===== config.mk =====
export PLATFORM = asap7
export DESIGN_NAME = mem_arbiter
export DESIGN_NICKNAME = d
export VERILOG_FILES = /design/src/rtl/mem_arbiter_pkg.sv /design/src/rtl/mem_arbiter_arb_pick.sv /design/src/rtl/mem_arbiter.sv
export SDC_FILE = /design/constraint.sdc
export NUM_CORES = 1
export LEC_CHECK = 0
export ABC_AREA = 1
export BUFFER_PORTS_ARGS = -buffer_cell BUFx2_ASAP7_75t_R
export CAP_MARGIN = 20
export CORE_AREA = 1.2 1.2 10.3 10.5
export CORNER = TC
export CTS_CLUSTER_SIZE = 30
export DETAILED_ROUTE_END_ITERATION = 12
export DIE_AREA = 0 0 11.5 11.7
export PLACE_DENSITY = 0.9
export SETUP_SLACK_MARGIN = 40.0
export SYNTH_ARGS = -nofsm -noshare
export SYNTH_HDL_FRONTEND = slang
export SYNTH_HIERARCHICAL = 1
export SYNTH_MINIMUM_KEEP_SIZE = 0
export SYNTH_SLANG_ARGS = --single-unit

===== constraint.sdc =====
# times in ps, capacitances in fF
create_clock -name clk -period 380 [get_ports clk]
set_clock_uncertainty 20 [all_clocks]
set_input_delay 0 -clock clk [delete_from_list [all_inputs] [get_ports clk]]
set_output_delay 0 -clock clk [all_outputs]
set_load 2 [all_outputs]

===== src/rtl/mem_arbiter_pkg.sv =====
// Shared types and constants for the IF/LS memory arbiter.
package mem_arbiter_pkg;

    typedef enum logic [1:0] {IDLE, REQ, RSP} arb_state_e;

    typedef enum logic [1:0] {OWN_NONE, OWN_IF, OWN_LS} arb_owner_e;

    localparam logic [3:0] BE_ALL = 4'hF;

endpackage : mem_arbiter_pkg


===== src/rtl/mem_arbiter_arb_pick.sv =====
// Two-way requester picker: fixed LS>IF priority by default.
// With ARB_ROUND_ROBIN_EN defined, a simultaneous pair goes to the requester that did not win last.
module arb_pick
    import mem_arbiter_pkg::*;
(
    input  logic       if_req_i,
    input  logic       ls_req_i,
`ifdef ARB_ROUND_ROBIN_EN
    input  arb_owner_e rr_last_i,
`endif
    output arb_owner_e owner_o
);

    // Choose the winner among pending requesters
    always_comb begin
        owner_o = OWN_NONE;
        if (ls_req_i && if_req_i) begin
`ifdef ARB_ROUND_ROBIN_EN
            owner_o = (rr_last_i == OWN_LS) ? OWN_IF : OWN_LS;
`else
            owner_o = OWN_LS;
`endif
        end else if (ls_req_i) begin
            owner_o = OWN_LS;
        end else if (if_req_i) begin
            owner_o = OWN_IF;
        end
    end

endmodule : arb_pick


===== src/rtl/mem_arbiter.sv =====
// Single-port memory arbiter between instruction fetch and load/store,
// one outstanding transaction, with a response watchdog.
// Optional feature macro: ARB_ROUND_ROBIN_EN (round-robin on simultaneous requests).
module mem_arbiter
    import mem_arbiter_pkg::*;
#(
    parameter int unsigned TIMEOUT = 16,
    parameter int unsigned AW      = 32,
    parameter int unsigned DW      = 32
) (
    input  logic              clk,
    input  logic              rst,
    input  logic              if_req,
    input  logic [AW-1:0]     if_addr,
    output logic              if_gnt,
    output logic              if_rvalid,
    output logic [DW-1:0]     if_rdata,
    input  logic              ls_req,
    input  logic              ls_we,
    input  logic [DW/8-1:0]   ls_be,
    input  logic [AW-1:0]     ls_addr,
    input  logic [DW-1:0]     ls_wdata,
    output logic              ls_gnt,
    output logic              ls_rvalid,
    output logic [DW-1:0]     ls_rdata,
    output logic              mem_req,
    output logic              mem_we,
    output logic [DW/8-1:0]   mem_be,
    output logic [AW-1:0]     mem_addr,
    output logic [DW-1:0]     mem_wdata,
    input  logic              mem_gnt,
    input  logic              mem_rvalid,
    input  logic [DW-1:0]     mem_rdata,
    output logic              err
);

    localparam int unsigned BEW = DW / 8;
    localparam int unsigned CW  = $clog2(TIMEOUT + 1);
    localparam logic [CW-1:0]  CNT_LAST = CW'(TIMEOUT - 1);
    // IF fetches full words; BE_ALL covers the 32-bit case, wider buses fill with ones
    localparam logic [BEW-1:0] BE_IF = (BEW == 4) ? BEW'(BE_ALL) : {BEW{1'b1}};

    arb_state_e    state_q, state_d;
    arb_owner_e    owner_q, owner_d;
    logic [CW-1:0] cnt_q, cnt_d;
    arb_owner_e    pick_c;
    logic          timeout_c;
    logic          rsp_done_c;

`ifdef ARB_ROUND_ROBIN_EN
    arb_owner_e    rr_last_q, rr_last_d;
`endif

    arb_pick u_arb_pick (
        .if_req_i  (if_req),
        .ls_req_i  (ls_req),
`ifdef ARB_ROUND_ROBIN_EN
        .rr_last_i (rr_last_q),
`endif
        .owner_o   (pick_c)
    );

    // Watchdog fires on the last allowed RSP cycle with no response
    assign timeout_c  = (state_q == RSP) && !mem_rvalid && (cnt_q == CNT_LAST);
    assign rsp_done_c = (state_q == RSP) && (mem_rvalid || timeout_c);

    // State register
    always_ff @(posedge clk) begin
        if (!rst) begin
            state_q <= IDLE;
        end else begin
            state_q <= state_d;
        end
    end

    // Owner, watchdog counter and round-robin history registers
    always_ff @(posedge clk) begin
        if (!rst) begin
            owner_q   <= OWN_NONE;
            cnt_q     <= '0;
`ifdef ARB_ROUND_ROBIN_EN
            rr_last_q <= OWN_IF;
`endif
        end else begin
            owner_q   <= owner_d;
            cnt_q     <= cnt_d;
`ifdef ARB_ROUND_ROBIN_EN
            rr_last_q <= rr_last_d;
`endif
        end
    end

    // Next-state, owner and counter logic
    always_comb begin
        state_d   = state_q;
        owner_d   = owner_q;
        cnt_d     = '0;
`ifdef ARB_ROUND_ROBIN_EN
        rr_last_d = rr_last_q;
`endif
        unique case (state_q)
            IDLE: begin
                if (pick_c != OWN_NONE) begin
                    state_d   = REQ;
                    owner_d   = pick_c;
`ifdef ARB_ROUND_ROBIN_EN
                    rr_last_d = pick_c;
`endif
                end
            end
            REQ: begin
                if (mem_gnt) begin
                    state_d = RSP;
                end
            end
            RSP: begin
                cnt_d = cnt_q + CW'(1);
                if (rsp_done_c) begin
                    cnt_d = '0;
                    if (pick_c != OWN_NONE) begin
                        state_d   = REQ;
                        owner_d   = pick_c;
`ifdef ARB_ROUND_ROBIN_EN
                        rr_last_d = pick_c;
`endif
                    end else begin
                        state_d = IDLE;
                        owner_d = OWN_NONE;
                    end
                end
            end
            default: begin
                state_d = IDLE;
                owner_d = OWN_NONE;
            end
        endcase
    end

    // Output muxes; everything is held at zero while reset is asserted
    always_comb begin
        if_gnt    = 1'b0;
        if_rvalid = 1'b0;
        if_rdata  = '0;
        ls_gnt    = 1'b0;
        ls_rvalid = 1'b0;
        ls_rdata  = '0;
        mem_req   = 1'b0;
        mem_we    = 1'b0;
        mem_be    = '0;
        mem_addr  = '0;
        mem_wdata = '0;
        err       = 1'b0;
        if (rst) begin
            if (state_q == REQ) begin
                mem_req = 1'b1;
                if (owner_q == OWN_LS) begin
                    mem_we    = ls_we;
                    mem_be    = ls_be;
                    mem_addr  = ls_addr;
                    mem_wdata = ls_we ? ls_wdata : '0;
                    ls_gnt    = mem_gnt;
                end else if (owner_q == OWN_IF) begin
                    mem_be   = BE_IF;
                    mem_addr = if_addr;
                    if_gnt   = mem_gnt;
                end
            end
            if (rsp_done_c) begin
                err = timeout_c;
                if (owner_q == OWN_LS) begin
                    ls_rvalid = 1'b1;
                    ls_rdata  = mem_rvalid ? mem_rdata : '0;
                end else if (owner_q == OWN_IF) begin
                    if_rvalid = 1'b1;
                    if_rdata  = mem_rvalid ? mem_rdata : '0;
                end
            end
        end
    end

endmodule : mem_arbiter


; ---- Yosys cells after proc, flatten, opt, wreduce, memory -nomap -nowiden
; Index checks and enable logic that the tools add are counted.
[op_classes]
n_addsub = 1
eq_ne = 8
muxes = 53
bitwise_logic = 3
n_reduce_logical = 11
[op_table]
columns = operator, count
row1 = $mux 32, 16
row2 = $mux 1, 23
row3 = $mux 2, 8
row4 = $mux 4, 4
row5 = $pmux 2 s3, 2
row6 = $ne 2x2->1 const B, 3
row7 = $reduce_and 3->1, 2
row8 = $add 5x1->5 const B, 1
row9 = $eq 5x4->1 const B, 1
row10 = $eq 2x1->1 const B, 2
row11 = $eq 2x2->1 const B, 2
row12 = $logic_and 1x1->1, 4
row13 = $not 1->1, 3
row14 = $reduce_or 3->1, 1
row15 = $logic_not 2->1, 1
row16 = $reduce_bool 2->1, 1
row17 = $logic_not 1->1, 1
row18 = $logic_or 1x1->1, 1
[word_totals]
register_bits = 9
input_bits = 139
out_inout_bits = 139

; ---- Logic depth before layout (Yosys ltp)
; Gate-level depths: netlist of the first run.
[depth]
ltp_word = 7
depth_mapped = 7

; ---- Cells and area by module
; Netlist of the first run, hierarchy kept.
[by_module_without_submodules]
columns = module, instances, cells_each, area_each_um2, seq_area_each_um2
row1 = mem_arbiter, 1, 292, 31.741, 2.624
row2 = arb_pick, 1, 3, 0.277, 0.000

; ---- Worst setup path before layout of the first run
; No wires, ideal clock.
[synth_path]
kind = register -> output
startpoint = register cnt_q[0]
endpoint = output if_rdata[12]
arrival_ps = 219.6
required_ps = 360.0
slack_ps = 140.4
stages_incl_launch_ff = 7
n_path_buf = 1
cell_sequence = DFFHQNx1 -> NOR2x2 -> NAND3x2 -> NAND2x2 -> NAND3x2 -> BUFx12f -> NOR2x2
[synth_via]
elab_chain_cells = 6
[synth_lines]
columns = item, line
row1 = start: declaration, mem_arbiter.sv:45  ; logic [CW-1:0] cnt_q, cnt_d;
row2 = start signal: assignment, mem_arbiter.sv:86  ; cnt_q <= cnt_d;
row3 = $eq 5x4->1, mem_arbiter.sv:64  ; assign timeout_c = (state_q == RSP) && !mem_rvalid && (cnt_q == CNT_LAST);
row4 = $logic_and 1x1->1, mem_arbiter.sv:64
row5 = $logic_or 1x1->1, mem_arbiter.sv:65  ; assign rsp_done_c = (state_q == RSP) && (mem_rvalid || timeout_c);
row6 = $logic_and 1x1->1, mem_arbiter.sv:65
row7 = $mux 32, mem_arbiter.sv:168  ; if (rsp_done_c) begin
row8 = $mux 32, mem_arbiter.sv:153  ; if (rst) begin
row9 = end: declaration, mem_arbiter.sv:17  ; output logic [DW-1:0] if_rdata,
; Every way passes these cells.

; ---- Final worst setup path of the first run
[layout_path]
startpoint = register owner_q[0]
endpoint = output mem_wdata[15]
[layout_via]
elab_chain_cells = 4
[layout_lines]
columns = item, line
row1 = start: declaration, mem_arbiter.sv:44  ; arb_owner_e owner_q, owner_d;
row2 = start signal: assignment, mem_arbiter.sv:85  ; owner_q <= owner_d;
row3 = $eq 2x2->1, mem_arbiter.sv:156  ; if (owner_q == OWN_LS) begin
row4 = $mux 32, mem_arbiter.sv:156
row5 = $mux 32, mem_arbiter.sv:154  ; if (state_q == REQ) begin
row6 = $mux 32, mem_arbiter.sv:153
row7 = end: declaration, mem_arbiter.sv:30  ; output logic [DW-1:0] mem_wdata,
; Every way passes these cells.

==> results.txt, run 1 <==
At the pin with the least slew margin, the transition time is 128.8 ps. The floorplan step set the die width to 11.50 um. The die area is 134.6 um^2. Combinational logic is responsible for 62.5% of the overall power.

The worst min-delay path class is input pin to flip-flop. The final worst slack came out at 61.99 ps. Counting flops with an async set or reset pin after synthesis yields a share of 0%. Sequential elements use 8.197% of the synthesized area.

The detail-routed net length per standard cell came out at 1.853 um. The antenna diode count is 0. The final global-route overflow total came out at 0. The count of buffers added on input and output ports is 277. The remaining number of nets flagged by the antenna check after routing is 0. The power per cell area is 2765 mW/mm^2.

The routability congestion estimate is 0.5682. The DRC violation total after the first TritonRoute iteration came out at 81. The sink count of the clock tree came out at 9. In the finished design, the share of the clock period the worst path needs comes to 83.69%. The distinct cell type count after synthesis is 24. Synthesis produced a netlist whose cell count is 295. From synthesis to final layout, the design area changed by 65.66%. The worst stage delay on the critical path is 59 ps.

Summed over all instances, the cell type with the most area after synthesis is AND2x2. The via count is 3611. The number of rows in the core area came out at 33. The later-pin clock latency in the skew report came out at 39 ps. The initial standard-cell utilization of the core is 39.85%. The worst supply voltage drop on vdd is 1.289 mV. The endpoint arrival time on the critical path is 298 ps. The via count of the first global-routing pass came to 3614.

The first global-routing pass estimated 1770 um of wire. The number of buffer and inverter instances along the worst setup path is 3. The number of iterations in the first detailed-routing pass is 4. The kind of end point of the critical path is a primary output.

The maximum root-to-sink buffer count came out at 2. The placement-stage cell area came out at 51.77 um^2. The top cell family by delay on the critical path is simple AND/OR/NAND/NOR gates. Each instance of the synthesized netlist takes up on average 0.1085 um^2. The total count of max-transition violations in the final report came out at 0. The internal power contribution came out at 0.08745 mW. In the final design database the tool counted 705 nets. The clock slew seen by the registers of the worst setup and hold paths is 19 ps.

The worst setup path is launched from a flip-flop. The data required time at the worst endpoint came out at 360 ps. The HPWL reported at the end of detailed placement came out at 1047 um. Entering global routing, the biggest net connects 40 pins.

The Yosys step of the flow raised 33 warnings. The proportion of layout cells with a drive suffix above 1 is 70.97%. The synthesized design contains 9 register bits. The buffer type at the clock tree root is BUFx2. In this run the number of H-tree levels came out at 1. In the routed layout, each cell is associated on average with a via count of 5.723. For this run, the top clock speed supported by timing is 3.145 GHz.

The total wire length is 1169 um. The critical path is of the flip-flop to primary output type. The summed area of non-filler cells in the final layout came out at 53.04 um^2. The chip height came out at 11.70 um. The worst slew slack as a fraction of its limit is 59.75%. The number of design rule violations left after detail routing came out at 0. The leakage power summed over all cells came out at 55.76 nW. Net switching is 40.33% of the power. In the synthesized netlist the dominant register cell turns out to be DFFHQNx1. The net switching power figure is 0.05914 mW.

The count of endpoints failing hold in the final timing report came to 0. The synthesized design devotes to its leading area cell type 19.67% of total area. The synthesized net count came out at 434. The post-synth design cell area is 32.02 um^2. The hold slack is 1.582 ps.

Across the run, the number of max-cap violations was 0. The time the worst path needs with I/O delays and setup is 318.0 ps. During I/O placement, the number of pins put on the boundary was 278. The run finished with clean final reports. The placeable core region is 80.35 um^2. The share of total power in sequential cells came out at 23.5%. The clock share of power is 14.0%. The all-layer global routing usage is 10.05%.

In the post-synthesis netlist, the biggest area contributors are AND2x2 (20%), NOR2x1 (14%), AO22x1 (13%). At the placement stage, the worst setup path has a slack of 77.42 ps. Setup repair after global routing left no endpoint under its margin. The maximum fanout along the worst path is 38. Walking the worst path, the cells encountered are INVx1, NOR2x1, BUFx4f, AND3x4, AND2x2, BUFx2.

The post-route setup TNS is 0 ps. Setup violations remaining at the end of the flow were counted as 0. The number of clock buffers inserted by TritonCTS came out at 3. Among all stages on the critical path, the largest delay is contributed by DFFHQNx1. The CTS tree is built.
-- Yosys cell counts (2+ instances only) --
cell,number
AND2x2,72
NOR2x1,51
NAND2x1,36
AO22x1,32
NOR2x2,23
BUFx2,18
INVx1,12
DFFHQNx1,9
AO21x1,6
BUFx12f,6
AND3x1,5
NOR3x1,4
OAI21x1,4
NAND3x2,3
AOI21x1,2
BUFx3,2
INVx2,2
NAND3x1,2
-- worst register-to-register path: cells and delay by family, from the launching register on --
family | cells | stage delay, ps
compound gates | 3 | 63
flops | 1 | 72
simple gates | 2 | 50
buf+inv | 2 | 41
-- path summary, 6_finish.rpt --
kind / start / end / slack (ps) / cells after the start
max: owner_q[0] / mem_wdata[15] / 62 / 6
min: if_req / owner_q[0] / 2 / 6
max reg2reg: state_q[0] / owner_q[0] / 126 / 7
min reg2reg: owner_q[1] / owner_q[1] / 39 / 1
-- flip-flops by register name (all words and copies together), names as in the netlist --
register	count
cnt_q	5
owner_q	2
state_q	2
-- through the flow --
| step | total power, mW | std cells | util, % |
|---|---|---|---|
| 2_1_floorplan | 0.09408 | 295 | - |
| 6_report | 0.1466 | 631 | 66.01 |
| 3_3_place_gp | 0.1237 | 618 | 64.43 |
| 5_1_grt | 0.1530 | 631 | 66.01 |
| 3_5_place_dp | 0.1252 | 618 | 64.43 |
| 4_1_cts | 0.1469 | 631 | 65.83 |
-- what timing repair did --
item | in CTS | in global routing
endpoints found under the setup margin | 45 | 51
setup buffers | 1 | 0
resized for setup | 1 | 4
hold buffers | 8 | 0
pin swaps | 1 | 1
endpoints found under the hold margin | 9 | 0
-- kinds of logic (layout without fill, tap and decap cells) --
kind of cell,count (synthesis),count (layout),synth area share [%]
buffers and inverters,40,310,11.57
AND/OR/NAND/NOR,200,200,62.43
flip-flops,9,9,8.197
AO/OA/AOI/OAI,46,46,17.81
-- layout by cell type, fill, tap and decap left out --
master	count
AND3x4	1
BUFx4f	1
AOI21x1	2
OA21x2	1
AOI211x1	1
NOR2x2	23
DFFHQNx1	9
AND2x4	1
NAND3x2	3
INVx2	2
INVx1	12
AND3x1	5
NAND2x2	1
NAND2x1	36
AND4x2	1
AO21x1	6
NAND3x1	2
BUFx2	289
AO22x1	32
BUFx6f	3
OR2x2	1
NOR2x1	51
OAI21x1	4
BUFx10	1
AND2x2	71
NOR3x1	4
BUFx3	2
-- metal layers --
| layer | wire (um) | global-route usage [%] |
|---|---|---|
| M2 | 355 | 18.95 |
| M3 | 495 | 18.78 |
| M4 | 196 | 6.817 |
| M5 | 122 | 5.097 |
| M6 | 0 | 0 |
| M7 | 0 | 0 |
-- final cells by class --
type,instances,area [um^2]
well taps,66,1.925
repair buffers,292,21.71
multi-input cells,246,25.85
flip-flops and latches,9,2.624
inverters,14,0.6415
clock buffers,4,0.2916
fillers,430,27.31
-- power groups by stage --
stage | Clock (mW) | Combinational (mW) | Sequential, mW
after floorplan | 0 | 0.0590 | 0.0351
after global placement | 0 | 0.0884 | 0.0352
after detailed placement | 0 | 0.0899 | 0.0353
after CTS | 0.0207 | 0.0918 | 0.0343
after global routing | 0.0218 | 0.0966 | 0.0346
final | 0.0206 | 0.0916 | 0.0344
(Power assumes the default switching activity.)
==> inputs of run 2 (changes only) <==
Settings changed: CORE_AREA 1.2 1.2 10.3 10.5 to 1.2 1.2 10.7 10.9, DIE_AREA 0 0 11.5 11.7 to 0 0 11.9 12.1, PLACE_DENSITY 0.9 to 0.84.
Clock period 380 ps to 325 ps, I/O delays scaled along.
==> results.txt, run 2 (synthesis gave the netlist of run 1 again) <==
The detail-routed net length per standard cell is 2.041 um. The internal power contribution is 0.1188 mW. The register with the most flip-flops is cnt_q. The final cell count without fillers is 652. The data required time at the worst endpoint is 305 ps. The depth of the worst register-to-register path is 7. The number of I/O pins is 278.

The later-pin clock latency in the skew report came out at 40 ps. Entering global routing, the biggest net connects 40 pins. The net total in the final layout is 722. The tightest min-delay check is of the input pin to flip-flop type. Measured against its own limit, the worst slew margin works out to 63.45%.

The count of endpoints failing hold in the final timing report is 0. The proportion of layout cells with a drive suffix above 1 came out at 75.77%. For this configuration, the core starts out at a cell density of 35.85%. The M2 wire length came out at 416 um. The level count of the clock H-tree came out at 1. Setup repair after global routing could not meet its margin everywhere.

In this run the deepest clock path goes through 2 buffers. The time the worst path needs with I/O delays and setup is 301.5 ps. The run finished with clean final reports. The CTS tree is built.

The die area is 144.0 um^2. The total wire length is 1331 um. STA classifies the critical path startpoint as a flip-flop. Following the worst setup path forward leads to its endpoint at if_rdata[30]. In the layout the commonest cells are BUFx2 (242), AND2x2 (72), NOR2x2 (42). The routability congestion estimate came out at 0.5496. The final period utilization came out at 92.78%. The clock share of power is 18.0%. Port buffering added 277 buffers. The number of clock buffers inserted by TritonCTS is 3. The number of antenna diodes in the final layout is 0. The placeable core region is 89.30 um^2.

The HPWL reported at the end of detailed placement is 1041 um. Per report_power, the combinational group accounts for 61.9% of the total. The worst-case IR drop observed on VDD is 1.747 mV. Across all hold checks on the routed design, the worst slack comes to 7.420 ps. In the routed layout, each cell is associated on average with a via count of 5.802. The library cell used most frequently in the layout, excluding fill and tap cells, is BUFx2. Clock-pin slew was measured on the worst setup and hold paths at 20 ps. The reg-to-reg startpoint is cnt_q[0]. The reported max-cap violation count came out at 0. The tree built by TritonCTS fans out to 9 sinks.

The all-layer global routing usage is 10.31%. Summed over all nets, wire length on M4 after detailed routing comes to 188 um. The maximum fanout along the worst path is 8. The via count of the first global-routing pass is 3894. STA classifies the critical path endpoint as a primary output.

In this run the worst setup path begins at cnt_q[2]. The final global-route overflow total is 0. CTS placed an instance of BUFx2 at the clock tree root. The wire length of the first global-routing pass is 1940 um. The total count of max-transition violations in the final report is 0.

The number of flip-flops in the largest register is 5. Detailed routing inserted a total of 3783 vias. The number of iterations in the first detailed-routing pass came out at 2.

In this run the critical register-to-register path is captured at owner_q[1]. Relative to the synthesized area, the layout overhead comes to 88.02%. The endpoint arrival time on the critical path is 282 ps. For this run, design rule violations remaining after detail routing come to 0. At the pin with the least slew margin, the transition time is 117.0 ps. The share of total power in sequential cells came out at 20.2%.

For this block, the initial DRC count from the detailed router was 54. The post-route setup TNS came out at 0 ps. The power per cell area is 3220 mW/mm^2. The layout has 407 filler cells. Net switching is 38.68% of the power. The maximum operating frequency is 3.316 GHz. The net switching power figure is 0.07497 mW. In the final layout, the registers with the most flip-flops are cnt_q (5), owner_q (2), state_q (2). The chip height is 12.10 um. The number of rows in the core area came out at 35. In this run the remaining antenna-violating nets after routing total 0.

Counting tap cells, the placed design contains a total of 622 instances. The internal reg-to-reg setup slack came out at 82 ps. The critical path in this run is classified as flip-flop to primary output. After detailed routing, the M3 layer carries 572 um of wire. The leakage power summed over all cells is 75.38 nW.

The number of endpoints failing setup at the final stage is 0. The horizontal die dimension is 11.90 um.
[run 2: per-layer routing]
layer	GRT usage, %	part of all wire [%]	vias up
M7	0	0	-
M6	0	0	0
M5	6.794	11	0
M4	5.921	14	153
M3	19.14	43	349
M2	19.12	31	1767
M1	-	-	1514
[run 2: repair_timing]
item                                    CTS  global route
endpoints found under the setup margin  137           136
hold buffers                              9             0
pin swaps                                 4             5
setup buffers                             6             4
gates cloned                              6             1
hold endpoints to repair                  9             0
resized for setup                        93            45
[run 2: metrics by stage]
stage,utilization [%],instance area (um^2),power (mW),worst slack (ps)
2_1_floorplan,-,32.02,0.1100,85.40
3_3_place_gp,58.11,51.89,0.1454,48.87
3_5_place_dp,58.11,51.89,0.1470,43.71
4_1_cts,64.73,57.81,0.1895,29.23
5_1_grt,67.41,60.20,0.2014,11.07
6_report,67.41,60.20,0.1938,23.46
[run 2: worst max-delay path, stage by stage, from the launching register on]
cell and delay, ps:
DFFHQNx1 66, NOR2x2 22, NAND3x2 23, NAND2x2 21, NAND3x2 34, BUFx6f 35
NOR2x1 13, BUFx3 23
[run 2: how the worst min path moves through the flow]
stage	slack [ps]	endpoint	from	cells past startpoint
floorplan	-15	state_q[0]	rst	2
global placement	16	state_q[0]	rst	3
detailed placement	16	state_q[0]	rst	3
CTS	6	state_q[0]	mem_gnt	6
global route	10	owner_q[0]	rst	5
finish	7	owner_q[0]	rst	5
[run 2: layout make-up]
type                            count  area (um^2)  area share, %
Sequential cell                     9        2.624          4.359
Inverter                           14       0.6853          1.138
Multi-Input combinational cell    247        27.12          45.05
Timing Repair Buffer              308        27.31          45.36
Clock buffer                        4       0.4228         0.7023
Tap cell                           70        2.041          3.391
[run 2: power groups by stage]
stage | combinational, mW | clock [mW] | sequential [mW]
3_5_place_dp | 0.106 | 0 | 0.0414
6_report | 0.120 | 0.0348 | 0.0391
2_1_floorplan | 0.0690 | 0 | 0.0410
3_3_place_gp | 0.104 | 0 | 0.0413
5_1_grt | 0.126 | 0.0363 | 0.0391
4_1_cts | 0.116 | 0.0349 | 0.0388
==> inputs of run 3 (changes only) <==
Settings changed: ABC_AREA 1 to not set, CORE_AREA 1.2 1.2 10.7 10.9 to 1.2 1.2 10.2 10.4, DIE_AREA 0 0 11.9 12.1 to 0 0 11.4 11.6, SETUP_SLACK_MARGIN 40.0 to 20.0.
==> results.txt, run 3 <==
The run finished with clean final reports. The data required time at the worst endpoint is 305 ps. In the final layout, the registers with the most flip-flops are cnt_q (5), owner_q (2), state_q (2).

Leaving out fill and tap cells, the most frequent cells in the layout are BUFx2 (272), AND2x2 (72), AND3x1 (55). The M2 wire length came out at 431 um. In this run the tightest slew margin relative to its limit is 49.27%. Entering global routing, the biggest net connects 65 pins. The dominant cell type by area after synthesis is AND2x2. Among all flip-flop cells after synthesis, the most frequent one is DFFHQNx1. In this run, the number of DRC markers left after iteration 0 of detailed routing was 71. The commonest cells after synthesis are AND2x2 (73), AND3x1 (56), AO22x1 (33), BUFx2 (22), AND3x2 (20). The clock net in this run drives a total of 9 sinks. The HPWL reported at the end of detailed placement is 1061 um. Of the available clock period, the critical path in the final layout requires 93.77%. Counting distinct cell types in the post-synthesis netlist gives 24. The count of buffers added on input and output ports is 277.

STA classifies the critical path endpoint as a primary output. The highest metal layer carrying signal wires in the routed design is M5. The count of endpoints failing hold in the final timing report came out at 0. The time the worst path needs with I/O delays and setup is 304.8 ps. Global routing used 11.13% of the available tracks. The routed design has 1341 um of wire.

Setup repair after global routing could not meet its margin everywhere. The total of flip-flops plus latches after synthesis came out at 9. The multi-input combinational cells in the finished layout cover a total of 22.39 um^2. The remaining number of nets flagged by the antenna check after routing came out at 0. The number of rows in the core area came out at 33. The dominant cell by count in the synthesized netlist is AND2x2.

The number of clock buffers inserted by TritonCTS came out at 3. The register with the most flip-flops in the final layout is cnt_q. The worst min-delay path class is input pin to flip-flop. Detailed routing placed a total of 278 um of wire on M4. The number of flip-flops in the largest register is 5. The reported max-cap violation count came out at 0.

The M3 wire length is 542 um. Of all flip-flops after synthesis, the portion carrying an async set or reset was 0%. The share of the Yosys chip area taken by registers is 9.917%. Static timing analysis puts the maximum clock frequency at 3.281 GHz. The transition at the pin with the smallest max-transition slack came out at 162.3 ps.

The total count of max-transition violations in the final report came out at 0. The antenna diode count came out at 0. The detail-routed net length per standard cell is 2.224 um. Dividing the detail-routed via count by the number of cells gives 6.355.

The initial standard-cell utilization of the core came out at 33.33%. Synthesis produced a netlist with a net count of 395. The number of warnings reported in the yosys synthesis log came out at 33. The layout has 436 filler cells. The sequential cell area in the final layout came out at 2.624 um^2. The final global-route overflow total is 0. The level count of the clock H-tree came out at 1. By area the synthesized netlist is led by AND2x2 (24%), AND3x1 (19%), AO22x1 (16%).

The number of I/O pins came out at 278. The first TritonRoute pass finished after 4 iterations. The number of endpoints failing setup at the final stage is 0. The horizontal die dimension came out at 11.40 um. The clock passes through at most 2 buffers. The endpoint arrival time on the critical path is 285 ps. STA classifies the critical path startpoint as a flip-flop. Total power for the finished layout comes to 0.1455 mW. The critical path is of the flip-flop to primary output type. After detailed routing, the number of remaining DRC violations is 0. The die area came out at 132.2 um^2. The cell sitting at the root of the clock tree is a BUFx2. The leakage power summed over all cells came out at 60.97 nW.

In this run the biggest area consumer among cell types represents 24.13% of the synthesized area. The clock slew seen by the registers of the worst setup and hold paths came out at 18 ps. For this run, the post-layout net count is 677.

The routability congestion estimate came out at 0.5779. The library cell used most frequently in the layout, excluding fill and tap cells, is BUFx2. Cells with a size suffix above 1 make up 77.09% of the layout.

At the later pin of the worst-skew pair, clock insertion delay measures 39 ps. The maximum fanout along the worst path is 9. The chip height is 11.60 um. The number of standard cells after synthesis is 256. Setup total negative slack on the finished layout was measured at 0 ps. The synthesized netlist occupies a cell area of 26.46 um^2. The first global-routing pass estimated 1922 um of wire.

The worst supply voltage drop on vdd came out at 1.109 mV. The via count of the first global-routing pass is 3535. The placeable core region is 79.39 um^2. A synthesized cell averages 0.1034 um^2. The via count is 3832. The synthesis-to-finish area growth is 91.40%. The CTS tree is built.

The power per cell area came out at 2872 mW/mm^2.
[run 3: cell count changes after synthesis, sizes merged, moves of 4 or more]
cell / previous run / this run
NOR2: 74 / 0
AND3: 6 / 78
NAND2: 37 / 1
NAND3: 5 / 0
INV: 14 / 10
NOR3: 4 / 0
OR3: 0 / 4
[run 3: worst paths after layout]
check	slack (ps)	endpoint	depth (start not counted)	start
max reg2reg	73	state_q[0]	6	cnt_q[2]
min reg2reg	46	cnt_q[3]	2	cnt_q[3]
max	20	if_rdata[21]	6	cnt_q[2]
min	2	state_q[1]	4	mem_gnt
[run 3: report_power, final]
part	switching, mW	internal [mW]
sequential	0.00138	0.0350
combinational	0.0382	0.0469
clock	0.0115	0.0124
[run 3: per-layer routing]
metal / vias up / global-route usage, %
M1: 1479 / -
M2: 1839 / 21.56
M3: 410 / 19.55
M4: 104 / 9.826
M5: 0 / 4.138
M6: 0 / 0
M7: - / 0
[run 3: through the flow]
step	worst slack, ps	cell area [um^2]	cells	hold WS (ps)	utilization [%]
2_1_floorplan	73.28	26.46	256	-18.15	-
3_3_place_gp	49.23	46.31	576	5.660	58.33
3_5_place_dp	43.61	46.31	576	6.398	58.33
4_1_cts	15.67	48.70	599	0.8250	61.34
5_1_grt	14.44	50.65	603	1.397	63.80
6_report	20.23	50.65	603	2.438	63.80
[run 3: kinds of logic after synthesis]
family,synth area share [%]
buffers and inverters,12.29
AO/OA/AOI/OAI,21.49
flip-flops,9.917
AND/OR/NAND/NOR,55.70
XOR/XNOR,0.6061
[run 3: cell type report]
class | instances | area share, %
timing repair buffer | 300 | 45.31
sequential | 9 | 5.181
multi-input combinational | 214 | 44.21
inverter | 10 | 0.9211
tap | 66 | 3.800
clock buffer | 4 | 0.5757
[run 3: worst max-delay path, stage by stage (launching register included)]
cell	delay, ps
DFFHQNx1	56
OR4x2	54
OAI21x1	17
BUFx6f	25
AND3x4	37
AND3x2	31
BUFx2	23
[run 3: what timing repair did]
action,CTS,global route
setup buffers,5,2
cloned,5,1
hold buffers,9,1
endpoints found under the hold margin,6,1
setup endpoints to repair,96,112
pin swaps,3,2
gates resized for setup,6,39
